$ cat config.mk
export PLATFORM = asap7
export DESIGN_NAME = fifo_ctrl_flat
export DESIGN_NICKNAME = d
export VERILOG_FILES = /design/src/rtl/fifo_pkg.sv /design/src/rtl/fifo_ctrl_if.sv /design/src/rtl/fifo_ptr.sv /design/src/rtl/fifo_ctrl.sv /design/src/flat_wrapper.sv
export SDC_FILE = /design/constraint.sdc
export NUM_CORES = 1
export LEC_CHECK = 0
export BUFFER_PORTS_ARGS = -buffer_cell BUFx2_ASAP7_75t_R
export CORE_MARGIN = 1
export CORE_UTILIZATION = 47
export CORNER = BC
export CTS_BUF_LIST = BUFx4_ASAP7_75t_R BUFx8_ASAP7_75t_R
export DETAILED_ROUTE_END_ITERATION = 12
export PLACE_DENSITY = 0.84
export SLEW_MARGIN = 40
export SYNTH_ARGS = -nofsm -noshare
export SYNTH_HDL_FRONTEND = slang
export SYNTH_SLANG_ARGS = --single-unit
$ cat constraint.sdc
# times in ps, capacitances in fF
create_clock -name clk -period 280 [get_ports clk]
set_input_delay 28 -clock clk [delete_from_list [all_inputs] [get_ports clk]]
set_output_delay 28 -clock clk [all_outputs]
set_load 3 [all_outputs]
$ cat src/rtl/fifo_pkg.sv
// fifo_pkg: shared sizing constants for the FIFO pointer/flag controller.
//   DATA_W    payload width
//   ADDR_W    RAM address width
//   DEPTH     number of RAM entries (2**ADDR_W)
//   CNT_W     occupancy counter width (holds 0..DEPTH)
//   AF_THRESH / AE_THRESH  default almost_full / almost_empty thresholds
package fifo_pkg;
  localparam int DATA_W    = 10;
  localparam int ADDR_W    = 3;
  localparam int DEPTH     = 1 << ADDR_W;
  localparam int CNT_W     = ADDR_W + 1;
  localparam int AF_THRESH = 6;
  localparam int AE_THRESH = 2;
endpackage

$ cat src/rtl/fifo_ctrl_if.sv
// fifo_ctrl_if: bundles the producer/consumer requests, the RAM ports and
// the status outputs of one FIFO controller.
//   slave  : the controller (takes push/pop/data_in/mem_rdata, drives the rest)
//   master : the surrounding logic (producer, consumer and the RAM)
interface fifo_ctrl_if
  import fifo_pkg::*;
#(
  parameter int DATA_W = fifo_pkg::DATA_W,
  parameter int ADDR_W = fifo_pkg::ADDR_W
);
  logic              push;
  logic [DATA_W-1:0] data_in;
  logic              pop;
  logic              mem_we;
  logic [ADDR_W-1:0] mem_waddr;
  logic [DATA_W-1:0] mem_wdata;
  logic              mem_re;
  logic [ADDR_W-1:0] mem_raddr;
  logic [DATA_W-1:0] mem_rdata;
  logic [DATA_W-1:0] data_out;
  logic              valid_out;
  logic [ADDR_W:0]   count;
  logic              full;
  logic              empty;
  logic              almost_full;
  logic              almost_empty;
  logic              overflow;
  logic              underflow;

  modport slave (
    input  push, data_in, pop, mem_rdata,
    output mem_we, mem_waddr, mem_wdata, mem_re, mem_raddr,
           data_out, valid_out, count, full, empty,
           almost_full, almost_empty, overflow, underflow
  );

  modport master (
    output push, data_in, pop, mem_rdata,
    input  mem_we, mem_waddr, mem_wdata, mem_re, mem_raddr,
           data_out, valid_out, count, full, empty,
           almost_full, almost_empty, overflow, underflow
  );
endinterface

$ cat src/rtl/fifo_ptr.sv
// fifo_ptr: W-bit wrapping pointer, advances by one when en is high.
//   clk   rising-edge clock
//   reset asynchronous, active-low; clears the pointer to 0
//   en    advance request
//   ptr   current pointer value
module fifo_ptr #(
  parameter int W = 3
) (
  input  logic         clk,
  input  logic         reset,
  input  logic         en,
  output logic [W-1:0] ptr
);
  logic [W-1:0] ptr_d, ptr_q;

  // Natural modulo-2**W wrap of the adder gives the 7->0 rollover.
  always_comb begin
    ptr_d = ptr_q;
    if (en) ptr_d = ptr_q + W'(1);
  end

  always_ff @(posedge clk or negedge reset) begin
    if (!reset) ptr_q <= '0;
    else        ptr_q <= ptr_d;
  end

  assign ptr = ptr_q;
endmodule

$ cat src/rtl/fifo_ctrl.sv
// fifo_ctrl: pointer and flag controller driving an external synchronous
// dual-port RAM as a FIFO.
//   clk    rising-edge clock
//   reset  asynchronous, active-low
//   bus    fifo_ctrl_if.slave: push/data_in/pop requests, RAM write/read
//          ports, data_out/valid_out, count, full/empty, almost flags,
//          overflow/underflow pulses.
// The RAM is registered-read and read-before-write, so a simultaneous
// push+pop on a full FIFO (waddr == raddr) returns the old word.
module fifo_ctrl
  import fifo_pkg::*;
#(
  parameter int DATA_W    = fifo_pkg::DATA_W,
  parameter int ADDR_W    = fifo_pkg::ADDR_W,
  parameter int AF_THRESH = fifo_pkg::AF_THRESH,
  parameter int AE_THRESH = fifo_pkg::AE_THRESH
) (
  input logic        clk,
  input logic        reset,
  fifo_ctrl_if.slave bus
);
  localparam int CNT_BITS   = ADDR_W + 1;
  localparam int FIFO_DEPTH = 1 << ADDR_W;

  logic [CNT_BITS-1:0] count_d, count_q;
  logic                valid_out_d, valid_out_q;
  logic                overflow_d, overflow_q;
  logic                underflow_d, underflow_q;
  logic [ADDR_W-1:0]   wptr, rptr;
  logic                full, empty;
  logic                push_ok, pop_ok;

  assign full  = (count_q == CNT_BITS'(FIFO_DEPTH));
  assign empty = (count_q == '0);

  // A pop in the same cycle frees the slot a push into a full FIFO needs.
  // Both strobes are held off while reset is asserted.
  assign push_ok = reset & bus.push & (~full | bus.pop);
  assign pop_ok  = reset & bus.pop & ~empty;

  always_comb begin
    count_d = count_q;
    unique case ({push_ok, pop_ok})
      2'b10:   count_d = count_q + CNT_BITS'(1);
      2'b01:   count_d = count_q - CNT_BITS'(1);
      default: count_d = count_q;
    endcase
    valid_out_d = pop_ok;
    overflow_d  = bus.push & full & ~bus.pop;
    underflow_d = bus.pop & empty;
  end

  always_ff @(posedge clk or negedge reset) begin
    if (!reset) begin
      count_q     <= '0;
      valid_out_q <= 1'b0;
      overflow_q  <= 1'b0;
      underflow_q <= 1'b0;
    end else begin
      count_q     <= count_d;
      valid_out_q <= valid_out_d;
      overflow_q  <= overflow_d;
      underflow_q <= underflow_d;
    end
  end

  fifo_ptr #(.W(ADDR_W)) u_wptr (.clk(clk), .reset(reset), .en(push_ok), .ptr(wptr));
  fifo_ptr #(.W(ADDR_W)) u_rptr (.clk(clk), .reset(reset), .en(pop_ok),  .ptr(rptr));

  assign bus.mem_we       = push_ok;
  assign bus.mem_waddr    = wptr;
  assign bus.mem_wdata    = bus.data_in;
  assign bus.mem_re       = pop_ok;
  assign bus.mem_raddr    = rptr;
  assign bus.data_out     = bus.mem_rdata;
  assign bus.valid_out    = valid_out_q;
  assign bus.count        = count_q;
  assign bus.full         = full;
  assign bus.empty        = empty;
  assign bus.almost_full  = (count_q >= CNT_BITS'(AF_THRESH));
  assign bus.almost_empty = (count_q <= CNT_BITS'(AE_THRESH));
  assign bus.overflow     = overflow_q;
  assign bus.underflow    = underflow_q;
endmodule

$ cat src/flat_wrapper.sv
// flat-port wrapper written by rule: the top's interface ports become plain ports
module fifo_ctrl_flat import fifo_pkg::*;
#(
  parameter int DATA_W    = fifo_pkg::DATA_W,
  parameter int ADDR_W    = fifo_pkg::ADDR_W,
  parameter int AF_THRESH = fifo_pkg::AF_THRESH,
  parameter int AE_THRESH = fifo_pkg::AE_THRESH
)
  (clk, reset, bus_push, bus_data_in, bus_pop, bus_mem_rdata, bus_mem_we, bus_mem_waddr, bus_mem_wdata, bus_mem_re, bus_mem_raddr, bus_data_out, bus_valid_out, bus_count, bus_full, bus_empty, bus_almost_full, bus_almost_empty, bus_overflow, bus_underflow);
  fifo_ctrl_if #(.DATA_W(DATA_W), .ADDR_W(ADDR_W)) bus_i ();
  input logic clk;
  input logic reset;
  input wire logic [$bits(bus_i.push)-1:0] bus_push;
  input wire logic [$bits(bus_i.data_in)-1:0] bus_data_in;
  input wire logic [$bits(bus_i.pop)-1:0] bus_pop;
  input wire logic [$bits(bus_i.mem_rdata)-1:0] bus_mem_rdata;
  output wire logic [$bits(bus_i.mem_we)-1:0] bus_mem_we;
  output wire logic [$bits(bus_i.mem_waddr)-1:0] bus_mem_waddr;
  output wire logic [$bits(bus_i.mem_wdata)-1:0] bus_mem_wdata;
  output wire logic [$bits(bus_i.mem_re)-1:0] bus_mem_re;
  output wire logic [$bits(bus_i.mem_raddr)-1:0] bus_mem_raddr;
  output wire logic [$bits(bus_i.data_out)-1:0] bus_data_out;
  output wire logic [$bits(bus_i.valid_out)-1:0] bus_valid_out;
  output wire logic [$bits(bus_i.count)-1:0] bus_count;
  output wire logic [$bits(bus_i.full)-1:0] bus_full;
  output wire logic [$bits(bus_i.empty)-1:0] bus_empty;
  output wire logic [$bits(bus_i.almost_full)-1:0] bus_almost_full;
  output wire logic [$bits(bus_i.almost_empty)-1:0] bus_almost_empty;
  output wire logic [$bits(bus_i.overflow)-1:0] bus_overflow;
  output wire logic [$bits(bus_i.underflow)-1:0] bus_underflow;
  assign bus_i.push = bus_push;
  assign bus_i.data_in = bus_data_in;
  assign bus_i.pop = bus_pop;
  assign bus_i.mem_rdata = bus_mem_rdata;
  assign bus_mem_we = bus_i.mem_we;
  assign bus_mem_waddr = bus_i.mem_waddr;
  assign bus_mem_wdata = bus_i.mem_wdata;
  assign bus_mem_re = bus_i.mem_re;
  assign bus_mem_raddr = bus_i.mem_raddr;
  assign bus_data_out = bus_i.data_out;
  assign bus_valid_out = bus_i.valid_out;
  assign bus_count = bus_i.count;
  assign bus_full = bus_i.full;
  assign bus_empty = bus_i.empty;
  assign bus_almost_full = bus_i.almost_full;
  assign bus_almost_empty = bus_i.almost_empty;
  assign bus_overflow = bus_i.overflow;
  assign bus_underflow = bus_i.underflow;
  fifo_ctrl #(.DATA_W(DATA_W), .ADDR_W(ADDR_W), .AF_THRESH(AF_THRESH), .AE_THRESH(AE_THRESH)) u_core (.clk(clk), .reset(reset), .bus(bus_i));
endmodule
Yosys cells after proc, flatten, opt, wreduce, memory -nomap -nowiden --
Cells that the tools add are included. Widths: inputs -> output; s select.
Operators by class: add/sub/neg operators 4, $lt $le $gt $ge 2, equal/unequal tests 3, mux-type cells 1, bitwise logic cells 11, reduce and logical (&&, ||, !) cells 2
Operator list (count):
- $pmux 4 s2 | 1
- $and 1x1->1 | 7
- $add 3x1->3 const B | 2
- $add 4x1->4 const B | 1
- $eq 4x4->1 const B | 1
- $ge 4x3->1 const B | 1
- $le 4x2->1 const B | 1
- $logic_not 4->1 | 1
- $sub 4x1->4 const B | 1
- $not 1->1 | 3
- $eq 2x1->1 const B | 1
- $eq 2x2->1 const B | 1
- $reduce_bool 2->1 | 1
- $or 1x1->1 | 1
Word-level totals: flip-flop bits (word level) 13, input port bits 24, output and inout port bits 39, logic and storage cells 29

Longest topological paths before layout --
Gate-level depths: netlist (run 1).
word-level depth 6, depth in mapped cells 6

Hierarchy --
From an unflattened synthesis (run 1), not the netlist that was laid out.
Unflattened totals: cell total of the unflattened synthesis 98, area, all modules 12.714 um^2
By module, submodules not included:
- fifo_ctrl | instances 1, cells each 74, area an instance 8.748 um^2, sequential area each 2.654 um^2
- fifo_ptr | instances 2, cells each 12, area an instance 1.983 um^2, sequential area each 1.137 um^2

Worst setup path after synthesis (run 1) --
No wires, ideal clock.
path kind reg-to-reg, from reg u_core.count_q[0] (netlist: u_core.bus.count[0]), to reg u_core.count_q[2] (netlist: u_core.bus.count[2]), arrival time 148.1 ps, data required time 264.5 ps, setup slack 116.4 ps, stages on the path, launching flop included 7, buffers on the path 2, cell sequence DFFASRHQNx1 > BUFx6f > AND4x2 > BUFx6f > OR3x2 > AO22x2 > XNOR2x1
RTL lines:
- start: declaration | line fifo_ctrl.sv:25 | logic [CNT_BITS-1:0] count_d, count_q;
- start signal: assignment | line fifo_ctrl.sv:60 | count_q <= count_d;
- $logic_not 4->1 (*) | line fifo_ctrl.sv:34 | assign empty = (count_q == '0);
- net bus_empty | line flat_wrapper.sv:26 | output wire logic [$bits(bus_i.empty)-1:0] bus_empty;
- $not 1->1 (*) | line fifo_ctrl.sv:39 | assign pop_ok = reset & bus.pop & ~empty;
- $and 1x1->1 (*) | line fifo_ctrl.sv:39
- $eq 2x1->1 or $eq 2x2->1 (tied branches) | line fifo_ctrl.sv:43 | unique case ({push_ok, pop_ok})
- $pmux 4 s2 or $reduce_bool 2->1 (tied branches)
The timed path passes the listed nets; every way through them passes the cells marked *. A chain may end at the register's enable or synchronous reset.

Worst setup path in the final report (run 1) --
from reg u_core.count_q[0] (netlist: u_core.bus.count[0]), to out bus_mem_we
Between the ends: word-level cells in the longest chain between the ends 4
Ends and longest elaborated chain:
- $eq 4x4->1 | line fifo_ctrl.sv:33 | assign full = (count_q == CNT_BITS'(FIFO_DEPTH));
- $not 1->1 | line fifo_ctrl.sv:38 | assign push_ok = reset & bus.push & (~full | bus.pop);
- $or 1x1->1 | line fifo_ctrl.sv:38
- $and 1x1->1 | line fifo_ctrl.sv:38
- end: declaration | line flat_wrapper.sv:17 | output wire logic [$bits(bus_i.mem_we)-1:0] bus_mem_we;
No other way between the ends.

==> results of run 1 <==
==> state kept, by name (all words and copies together) (netlist names) <==
register / cells
u_core.bus.count: 4
u_core.u_wptr.ptr: 3
u_core.bus.overflow: 1
u_core.bus.underflow: 1
u_core.u_rptr.ptr: 3
u_core.bus.valid_out: 1
==> power breakdown <==
group / leakage, nW / total (mW) / internal (mW) / switching (mW)
clock: 0.304 / 0.0559 / 0.0340 / 0.0220
sequential: 1.49 / 0.147 / 0.112 / 0.0350
combinational: 4.60 / 0.212 / 0.102 / 0.110
total: 6.39 / 0.414 / 0.248 / 0.167
==> routing by layer <==
metal / GRT usage [%] / wire length [microns]
M5: 4.393 / 19
M4: 2.949 / 30
M6: 0.3947 / 0
M3: 8.927 / 84
M2: 9.792 / 62
M7: 0 / 0
==> kinds of logic (layout without fill, tap and decap cells) <==
kind of cell	Yosys count	after routing	share of synthesized area (%)
DFF	13	13	41.99
xor gates and xnor gates	9	9	12.92
AOI/OAI and AO/OA	8	8	7.205
buffers and inverters	37	41	21.37
and+or+nand+nor	19	19	16.15
other	1	13	0.3727
==> cell usage in the layout (no fill, tap or decap), drive strengths merged, types with 2 or more instances in the layout <==
master,count
AND2,2
DFFASRHQN,13
XNOR2,9
NOR2,2
BUF,27
OR2,2
INV,14
NAND2,3
AO21,3
OR3,4
TIEHI,13
OA21,2
==> critical path, cell delays in order, from the launching register on <==
cell         delay, ps
DFFASRHQNx1         61
NAND3x1             34
NOR3x1              27
NOR2x1              15
BUFx2               20
==> repair_timing <==
item,4_1_cts,5_1_grt
endpoints found under the hold margin,13,0
hold buffers,1,0
setup endpoints to repair,0,0
gates resized for setup,0,0
==> worst min-delay path by stage <==
stage	start	to	slack, ps	cells after the start
detailed placement	reset	u_core.bus.overflow$_DFF_PN0_	33	1
floorplan	reset	u_core.bus.count[0]$_DFFE_PN0P_	11	0
finish	bus_push	u_core.bus.overflow$_DFF_PN0_	7	2
global route	bus_push	u_core.bus.overflow$_DFF_PN0_	6	2
global placement	reset	u_core.u_wptr.ptr[2]$_DFFE_PN0P_	33	1
CTS	bus_push	u_core.bus.overflow$_DFF_PN0_	6	2
==> per-stage QoR <==
stage               hold slack [ps]  instance area, sq um  total power [mW]  instances  worst slack, ps
floorplan                     11.10                 12.26            0.3292         99            116.4
global placement              33.32                 13.02            0.3555        134            104.6
detailed placement            33.45                 13.02            0.3601        134            100.2
CTS                           6.358                 13.50            0.4171        139            59.39
global route                  5.857                 13.50            0.4295        139            52.21
finish                        6.534                 13.50            0.4141        139            58.88
==> layout make-up <==
class | instances | share of cell area (%)
flip-flops and latches | 13 | 36.50
multi-input cells | 36 | 31.53
repair buffers | 23 | 12.42
well taps | 36 | 7.775
inverters | 14 | 4.536
tie cells | 13 | 4.212
clock buffers | 4 | 3.024
==> results.cfg, run 1 <==
[clocking]
clk-insertion-delay-late_ps = 36
cts.reportedPaths.clkPinSlew_ps = 12
clock-root-buffer = BUFx4
cts.sinks = 13
clk_path_buf_depth = 2
cts_made_buffers = 3
cts_max_level = 1
cts_tree = built
cts_setup_buffers = 0

[sta]
period_needed_ps = 221.1
setup_violations = 0
min_period_over_period_pct = 78.97
fmax_ghz = 4.522
drv_slew = 0
max-slew-margin-rel_pct = 84.19
tightest_slew_ps = 50.58
grt_setup_unrepaired = no
setup_tns_ps = 0
skew_ps = 1.125
hold_viol_final = 0

[cells_and_area]
area_growth_pct = 15.03
fillers = 143
num-nets-final = 128
multi_input_area_sq_um = 4.257
n_antenna_cell = 0
layout-drive-gt1-share_pct = 39.81
final_util_pct = 55.92
seqCellArea_sq_um = 4.928

[synth]
ys_warn_count = 1
ys_top_cells_by_area = DFFASRHQNx1 (42%), BUFx2 (12%), XNOR2x1 (7.5%)
synth-seq-area-share_pct = 41.99
synth_cell_types = 24
yosysMostFrequentCell = BUFx2
yosys.area.top_type = DFFASRHQNx1
ys_ff_latch = 13
synth_top_area_share_pct = 41.99
synth.cell_area_sq_um = 11.74
synthTopCellsByCount = BUFx2 (20), INVx1 (14), DFFASRHQNx1 (13)
netlist_instances = 87
synth_ff_type = DFFASRHQNx1
synth_area_per_cell_sq_um = 0.1349
async_flop_share_pct = 100.0

[global_routing]
gr-total-overflow = 0
grt_pass1_wl_microns = 323
gr-usage-all-layers_pct = 5.239
grt_pass1_vias = 694
grt_max_degree = 16

[route]
vias_per_cell = 5.122
antenna_left = 0
drc = 0
drt_pass1_iterations = 2
wl_microns = 197
wire_per_inst_microns = 1.417
drt_iter0_drc = 29
vias = 712

[worst_setup_path]
r2r_slack_ps = 100
crit_arrival_ps = 193
rr_startpoint = u_core.bus.count[0]$_DFFE_PN0P_
crit_path_max_fanout = 8
crit_path_end_kind = output port
endpoint = bus_mem_we
critPathRequiredTime_ps = 252
critPathLaunchType = flip-flop
r2r_end = u_core.u_wptr.ptr[1]$_DFFE_PN0P_
critPathKind = flip-flop to output port
rr_worst_depth = 4
crit_path_start = u_core.bus.count[0]$_DFFE_PN0P_

[power_and_ir_drop]
peakVddDrop_uv = 9824
p_leak_nw = 6.393
powerDensity_nw_per_um2 = 30670

[worst_hold_path]
hold_class = input port to flip-flop

[floorplan]
initial_core_util_pct = 48.61
die_area_sq_um = 48.96
coreArea_sq_um = 24.14
num_rows = 18
fp.dieH_microns = 6.997
dieWidth_microns = 6.997
pin_count = 63

[job]
maxCapViolations = 0

[place]
gp_congestion = 0.4931
portBuffers = 22
place_hpwl_microns = 161.2

[run_status]
status = finished, final reports clean
Power figures use the tool's default switching activity.
==> inputs of run 2 (changes only) <==
--- a/config.mk
+++ b/config.mk
@@ -5,13 +5,14 @@
 export SDC_FILE = /design/constraint.sdc
 export NUM_CORES = 1
 export LEC_CHECK = 0
+export ABC_AREA = 1
 export BUFFER_PORTS_ARGS = -buffer_cell BUFx2_ASAP7_75t_R
 export CORE_MARGIN = 1
-export CORE_UTILIZATION = 47
+export CORE_UTILIZATION = 42
 export CORNER = BC
 export CTS_BUF_LIST = BUFx4_ASAP7_75t_R BUFx8_ASAP7_75t_R
 export DETAILED_ROUTE_END_ITERATION = 12
-export PLACE_DENSITY = 0.84
+export PLACE_DENSITY = 0.76
 export SLEW_MARGIN = 40
 export SYNTH_ARGS = -nofsm -noshare
 export SYNTH_HDL_FRONTEND = slang
==> constraint.sdc (replaced) <==
# times in ps, capacitances in fF
create_clock -name clk -period 190 [get_ports clk]
set_input_delay 19 -clock clk [delete_from_list [all_inputs] [get_ports clk]]
set_output_delay 19 -clock clk [all_outputs]
set_load 3 [all_outputs]
==> results.cfg, run 2 <==
[synth]
synthTopCellsByCount = BUFx2 (20), INVx1 (16), DFFASRHQNx1 (13)
ys_top_cells_by_area = DFFASRHQNx1 (36%), BUFx2 (11%), XOR2x2 (9.2%)
async_flop_share_pct = 100.0
synth.cell_area_sq_um = 13.88
ys_warn_count = 1
netlist_instances = 110
yosys.area.top_type = DFFASRHQNx1
synth_area_per_cell_sq_um = 0.1262
synth_cell_types = 20
yosysMostFrequentCell = BUFx2
synth-seq-area-share_pct = 35.50
ys_ff_latch = 13
synth_top_area_share_pct = 35.50
synth_ff_type = DFFASRHQNx1

[sta]
period_needed_ps = 191.1
grt_setup_unrepaired = yes
skew_ps = 1.694
fmax_ghz = 5.233
setup_tns_ps = -1.427
hold_viol_final = 0
max-slew-margin-rel_pct = 86.76
min_period_over_period_pct = 100.6
tightest_slew_ps = 42.38
drv_slew = 0
setup_violations = 2
setup_ws_ps = -1.087
timing.hold.ws_ps = 0.1330

[global_routing]
gr-total-overflow = 0
grt_max_degree = 12
grt_pass1_vias = 996
gr-usage-all-layers_pct = 5.618
grt_pass1_wl_microns = 426

[clocking]
cts_tree = built
clock-root-buffer = BUFx4
clk-insertion-delay-late_ps = 37
cts.sinks = 13
clk_path_buf_depth = 2
cts.reportedPaths.clkPinSlew_ps = 14
cts_made_buffers = 3
cts_max_level = 1

[floorplan]
coreArea_sq_um = 30.62
initial_core_util_pct = 45.33
pin_count = 63
dieWidth_microns = 7.748
die_area_sq_um = 60.03
num_rows = 20
fp.dieH_microns = 7.748

[worst_setup_path]
crit_chain = INVx5, NAND2x2, NOR2x2, AOI21x1, BUFx3, NOR2x2, NAND2x1, OAI21x1, XOR2x2
r2r_end = u_core.bus.count[1]$_DFFE_PN0P_
rr_worst_depth = 9
critPathKind = flip-flop to flip-flop
critPathRequiredTime_ps = 213
r2r_slack_ps = -1
rr_startpoint = u_core.bus.count[3]$_DFFE_PN0P_
crit_slowest_cell = DFFASRHQNx1
critPathLaunchType = flip-flop
crit_path_end_kind = flip-flop
crit_path_start = u_core.bus.count[3]$_DFFE_PN0P_
crit_arrival_ps = 214
crit_path_max_incr_delay_ps = 57
crit_path_max_fanout = 4
crit_path_frequent_cell = NOR2x2

[power_and_ir_drop]
powerDensity_nw_per_um2 = 44450
peakVddDrop_uv = 20900
p_sw_mw = 0.3659
p_clk_share_pct = 10.0
p_int_mw = 0.4903
p_sw_share_pct = 42.73
p_leak_nw = 10.78
pwr-share-seq_pct = 24.3
p_comb_share_pct = 65.7

[place]
portBuffers = 22
place_hpwl_microns = 203.2
dpl_cell_area_sq_um = 16.29
gp_congestion = 0.4737
dp_cells = 171

[cells_and_area]
largest_register_ffs = 4
final_util_pct = 62.90
fin_cells = 198
layout_common_cells = BUFx3 (28), BUFx2 (22), INVx1 (15)
area_growth_pct = 38.76
design_area_sq_um = 19.26
num-nets-final = 183
n_antenna_cell = 0
layout-drive-gt1-share_pct = 53.80
fillers = 186
final_common_cell = BUFx3

[job]
maxCapViolations = 0

[run_status]
status = finished with violations
violations = negative setup slack

[worst_hold_path]
hold_class = input port to async pin

[route]
vias = 992
wire_per_inst_microns = 1.409
wl_microns = 279
drc = 0
antenna_left = 0
vias_per_cell = 5.010
drt_iter0_drc = 3
drt_pass1_iterations = 2
==> run 2: cell types whose count changed in the layout (fill, tap and decap cells not counted), moves of 3 or more <==
cell / delta
XOR2x2: +8
XNOR2x1: -5
INVx2: +3
BUFx6f: +5
NAND2x1: +5
OAI21x1: +8
NOR2x1: +3
XNOR2x2: -4
AOI21x1: +4
BUFx3: +28
NAND2x2: +4
NOR2x2: +6
OR3x1: -3
==> run 2: timing repair <==
item,4_1_cts,5_1_grt
pin swaps,3,11
endpoints found under the hold margin,15,0
hold buffers,4,0
resized for setup,5,10
setup buffers,9,11
setup endpoints to repair,3,10
==> run 2: power groups by stage <==
stage / combinational, mW / sequential [mW] / clock, mW
finish: 0.563 / 0.208 / 0.0854
global route: 0.585 / 0.211 / 0.0879
CTS: 0.507 / 0.207 / 0.0850
detailed placement: 0.467 / 0.210 / 0
global placement: 0.462 / 0.208 / 0
floorplan: 0.385 / 0.195 / 0
==> run 2: cell type report <==
class	count	area [sq um]	area share, %
Multi-Input combinational cell	53	6.401	33.23
Inverter	20	1.006	5.223
Tie cell	13	0.5686	2.952
Sequential cell	13	4.928	25.59
Clock buffer	4	0.4082	2.120
Tap cell	40	1.166	6.056
Timing Repair Buffer	55	4.782	24.83
==> run 2: worst max path at each step <==
stage | end | slack (ps)
global route | u_core.bus.count[1]$_DFFE_PN0P_ | -8
finish | u_core.bus.count[1]$_DFFE_PN0P_ | -1
CTS | u_core.bus.count[2]$_DFFE_PN0P_ | -0.8
floorplan | u_core.bus.count[1]$_DFFE_PN0P_ | -22
global placement | u_core.bus.count[0]$_DFFE_PN0P_ | 6
detailed placement | u_core.bus.count[0]$_DFFE_PN0P_ | 4
==> run 2: through the flow <==
stage          power [mW]  setup WS [ps]
6_report           0.8562         -1.087
3_3_place_gp       0.6708          5.830
2_1_floorplan      0.5806         -22.04
3_5_place_dp       0.6762          3.710
5_1_grt            0.8836         -7.607
4_1_cts            0.7990        -0.7611
==> run 2: layer usage <==
layer | vias to the layer above | wire length, microns | GRT usage (%)
M7 | - | 0 | 0
M6 | 0 | 0 | 0.1082
M4 | 49 | 32 | 3.153
M5 | 2 | 14 | 2.432
M2 | 514 | 92 | 10.21
M3 | 40 | 140 | 11.66
M1 | 387 | - | -
==> run 2: logic make-up after synthesis <==
family / count (synthesis) / synth area share (%)
xor+xnor: 8 / 9.244
compound gates: 14 / 11.55
simple gates: 31 / 23.21
other cells: 1 / 0.3151
flops: 13 / 35.50
buf+inv: 43 / 20.17
==> run 2: worst max-delay path, delay by kind of cell (launching register included) <==
kind,cells,cell delay (ps)
DFF,1,57
and+or+nand+nor,4,50
xor gates and xnor gates,1,24
buffers and inverters,2,24
AOI/OAI and AO/OA,2,21
==> inputs of run 3 (changes only) <==
--- a/config.mk
+++ b/config.mk
@@ -16,4 +16,6 @@
 export SLEW_MARGIN = 40
 export SYNTH_ARGS = -nofsm -noshare
 export SYNTH_HDL_FRONTEND = slang
+export SYNTH_HIERARCHICAL = 1
+export SYNTH_MINIMUM_KEEP_SIZE = 0
 export SYNTH_SLANG_ARGS = --single-unit
==> constraint.sdc (replaced) <==
# times in ps, capacitances in fF
create_clock -name clk -period 160 [get_ports clk]
set_input_delay 16 -clock clk [delete_from_list [all_inputs] [get_ports clk]]
set_output_delay 16 -clock clk [all_outputs]
set_load 3 [all_outputs]
==> results.cfg, run 3 <==
[run_status]
violations = negative setup slack
status = finished with violations

[clocking]
clock-root-buffer = BUFx4
cts_max_level = 1
clk-insertion-delay-late_ps = 36
cts.sinks = 13
cts_tree = built
cts_made_buffers = 3
cts.reportedPaths.clkPinSlew_ps = 13
clk_path_buf_depth = 2

[worst_hold_path]
whs_path_depth = 3
hold_class = input port to flip-flop
min_to = u_core/bus.overflow$_DFF_PN0_
hp-start = bus_push

[worst_setup_path]
crit_slowest_cell = DFFASRHQNx1
crit_family = simple AND/OR/NAND/NOR gates
rr_startpoint = u_core/bus.count[2]$_DFFE_PN0P_
crit_path_end_kind = flip-flop
crit_chain = AND2x2, NAND2x1, OAI21x1, NAND2x2, INVx2, FAx1, INVx1, AND3x1, OAI21x1, NAND2x1
crit_path_max_incr_delay_ps = 53
cp.depth = 10
critPathKind = flip-flop to flip-flop
crit_path_max_fanout = 4
critPathRequiredTime_ps = 184
worst-path-buf-inv = 2
rr_worst_depth = 10
r2r_end = u_core/bus.count[2]$_DFFE_PN0P_
r2r_slack_ps = -40
crit_arrival_ps = 224
critPathLaunchType = flip-flop

[cells_and_area]
layout_common_cells = BUFx3 (30), BUFx2 (17), BUFx6f (15)
final_common_cell = BUFx3
num-nets-final = 190
area_growth_pct = 50.95
n_antenna_cell = 0
layout-drive-gt1-share_pct = 59.76
largest_register_ffs = 4

[sta]
grt_setup_unrepaired = yes
setup_ws_ps = -39.91
setup_violations = 17
skew_ps = 1.281
min_period_over_period_pct = 124.9
drv_slew = 0
max-slew-margin-rel_pct = 85.69
fmax_ghz = 5.002
tightest_slew_ps = 45.80
hold_viol_final = 0
setup_tns_ps = -322.2
period_needed_ps = 199.9

[synth]
synthTopCellsByCount = BUFx2 (20), DFFASRHQNx1 (13), INVx1 (11)
synth-seq-area-share_pct = 35.36
yosysMostFrequentCell = BUFx2
synth_area_per_cell_sq_um = 0.1291
ys_warn_count = 35
netlist_instances = 108
ys_top_cells_by_area = DFFASRHQNx1 (35%), BUFx2 (10%), NAND2x2 (6.3%)
synth_top_area_share_pct = 35.36
ys_ff_latch = 13
synth_cell_types = 23
yosys.area.top_type = DFFASRHQNx1
synth.cell_area_sq_um = 13.94
synth_ff_type = DFFASRHQNx1
async_flop_share_pct = 100.0

[power_and_ir_drop]
peakVddDrop_uv = 27820
finalPower_mw = 1.138
p_leak_nw = 12.84
powerDensity_nw_per_um2 = 54080

[floorplan]
initial_core_util_pct = 42.95
pin_count = 63
num_rows = 21
dieWidth_microns = 7.760
fp.dieH_microns = 7.760
die_area_sq_um = 60.22
coreArea_sq_um = 32.46

[route]
wire_per_inst_microns = 1.495
drc = 0
vias = 1029
vias_per_cell = 4.995
antenna_left = 0
drt_pass1_iterations = 4
drt_iter0_drc = 6
wl_microns = 308

[global_routing]
grt_pass1_wl_microns = 503
grt_pass1_vias = 1071
gr-total-overflow = 0
gr-usage-all-layers_pct = 6.735
grt_max_degree = 10

[place]
gp_congestion = 0.5031
portBuffers = 22
post-place-ws_ps = -36.58
place_hpwl_microns = 224.3

[job]
maxCapViolations = 0
==> run 3: worst register-to-register path: stages, from the launching register on <==
cell and delay [ps]:
DFFASRHQNx1 53, AND2x2 22, NAND2x1 7, OAI21x1 15, NAND2x2 10, INVx2 8, FAx1 19, INVx1 16
AND3x1 22, OAI21x1 9, NAND2x1 8
==> run 3: worst max path at each step <==
stage | startpoint | end | slack, ps
floorplan | u_core/bus.count[3]$_DFFE_PN0P_ | u_core/bus.count[2]$_DFFE_PN0P_ | -65
global placement | u_core/bus.count[3]$_DFFE_PN0P_ | u_core/bus.count[2]$_DFFE_PN0P_ | -31
detailed placement | u_core/bus.count[3]$_DFFE_PN0P_ | u_core/bus.count[2]$_DFFE_PN0P_ | -37
CTS | u_core/bus.count[2]$_DFFE_PN0P_ | u_core/bus.count[2]$_DFFE_PN0P_ | -35
global route | u_core/bus.count[2]$_DFFE_PN0P_ | u_core/bus.count[2]$_DFFE_PN0P_ | -49
finish | u_core/bus.count[2]$_DFFE_PN0P_ | u_core/bus.count[2]$_DFFE_PN0P_ | -40
==> run 3: repair_timing <==
| item | 4_1_cts | 5_1_grt |
|---|---|---|
| endpoints found under the hold margin | 14 | 0 |
| setup buffers | 12 | 8 |
| pin swaps | 11 | 8 |
| hold buffers | 4 | 0 |
| gates resized for setup | 25 | 19 |
| endpoints found under the setup margin | 17 | 19 |
==> run 3: cells by family (layout without fill, tap and decap cells) <==
family | after synthesis | in the layout | synth area share (%)
AOI/OAI and AO/OA | 12 | 12 | 9.728
xor gates and xnor gates | 7 | 7 | 8.473
adders and majority gates | 1 | 1 | 1.464
buffers and inverters | 41 | 87 | 19.56
DFF | 13 | 13 | 35.36
other | 3 | 13 | 0.9414
and+or+nand+nor | 31 | 31 | 24.48
==> run 3: report_power, final <==
group	total [mW]	switching, mW	internal [mW]
logic	0.771	0.363	0.409
registers	0.266	0.0751	0.191
clock network	0.100	0.0406	0.0595
==> run 3: routing by layer <==
| metal | up-vias | share of wire, % | wire [microns] | GRT usage (%) |
|---|---|---|---|---|
| M1 | 389 | - | - | - |
| M2 | 534 | 27 | 82 | 11.62 |
| M3 | 54 | 52 | 159 | 14.71 |
| M4 | 50 | 13 | 39 | 3.081 |
| M5 | 2 | 8.4 | 26 | 3.561 |
| M6 | 0 | 0 | 0 | 0 |
| M7 | - | 0 | 0 | 0 |
==> run 3: layout make-up <==
cell class,instances,area (sq um)
fill,149,11.42
multi-input combinational,51,6.328
timing repair buffer,63,6.313
sequential,13,4.928
inverter,20,1.268
tap,42,1.225
tie,13,0.5686
clock buffer,4,0.4082
==> run 3: through the flow <==
stage | cells | instance area (sq um) | hold WS [ps] | util, %
final | 206 | 21.04 | 3.271 | 64.82
after global placement | 184 | 17.71 | 26.22 | 54.58
after CTS | 201 | 19.92 | 2.032 | 61.37
after detailed placement | 184 | 17.71 | 26.33 | 54.58
after global routing | 206 | 21.04 | 3.343 | 64.82
after floorplan | 118 | 14.48 | -0.9035 | -
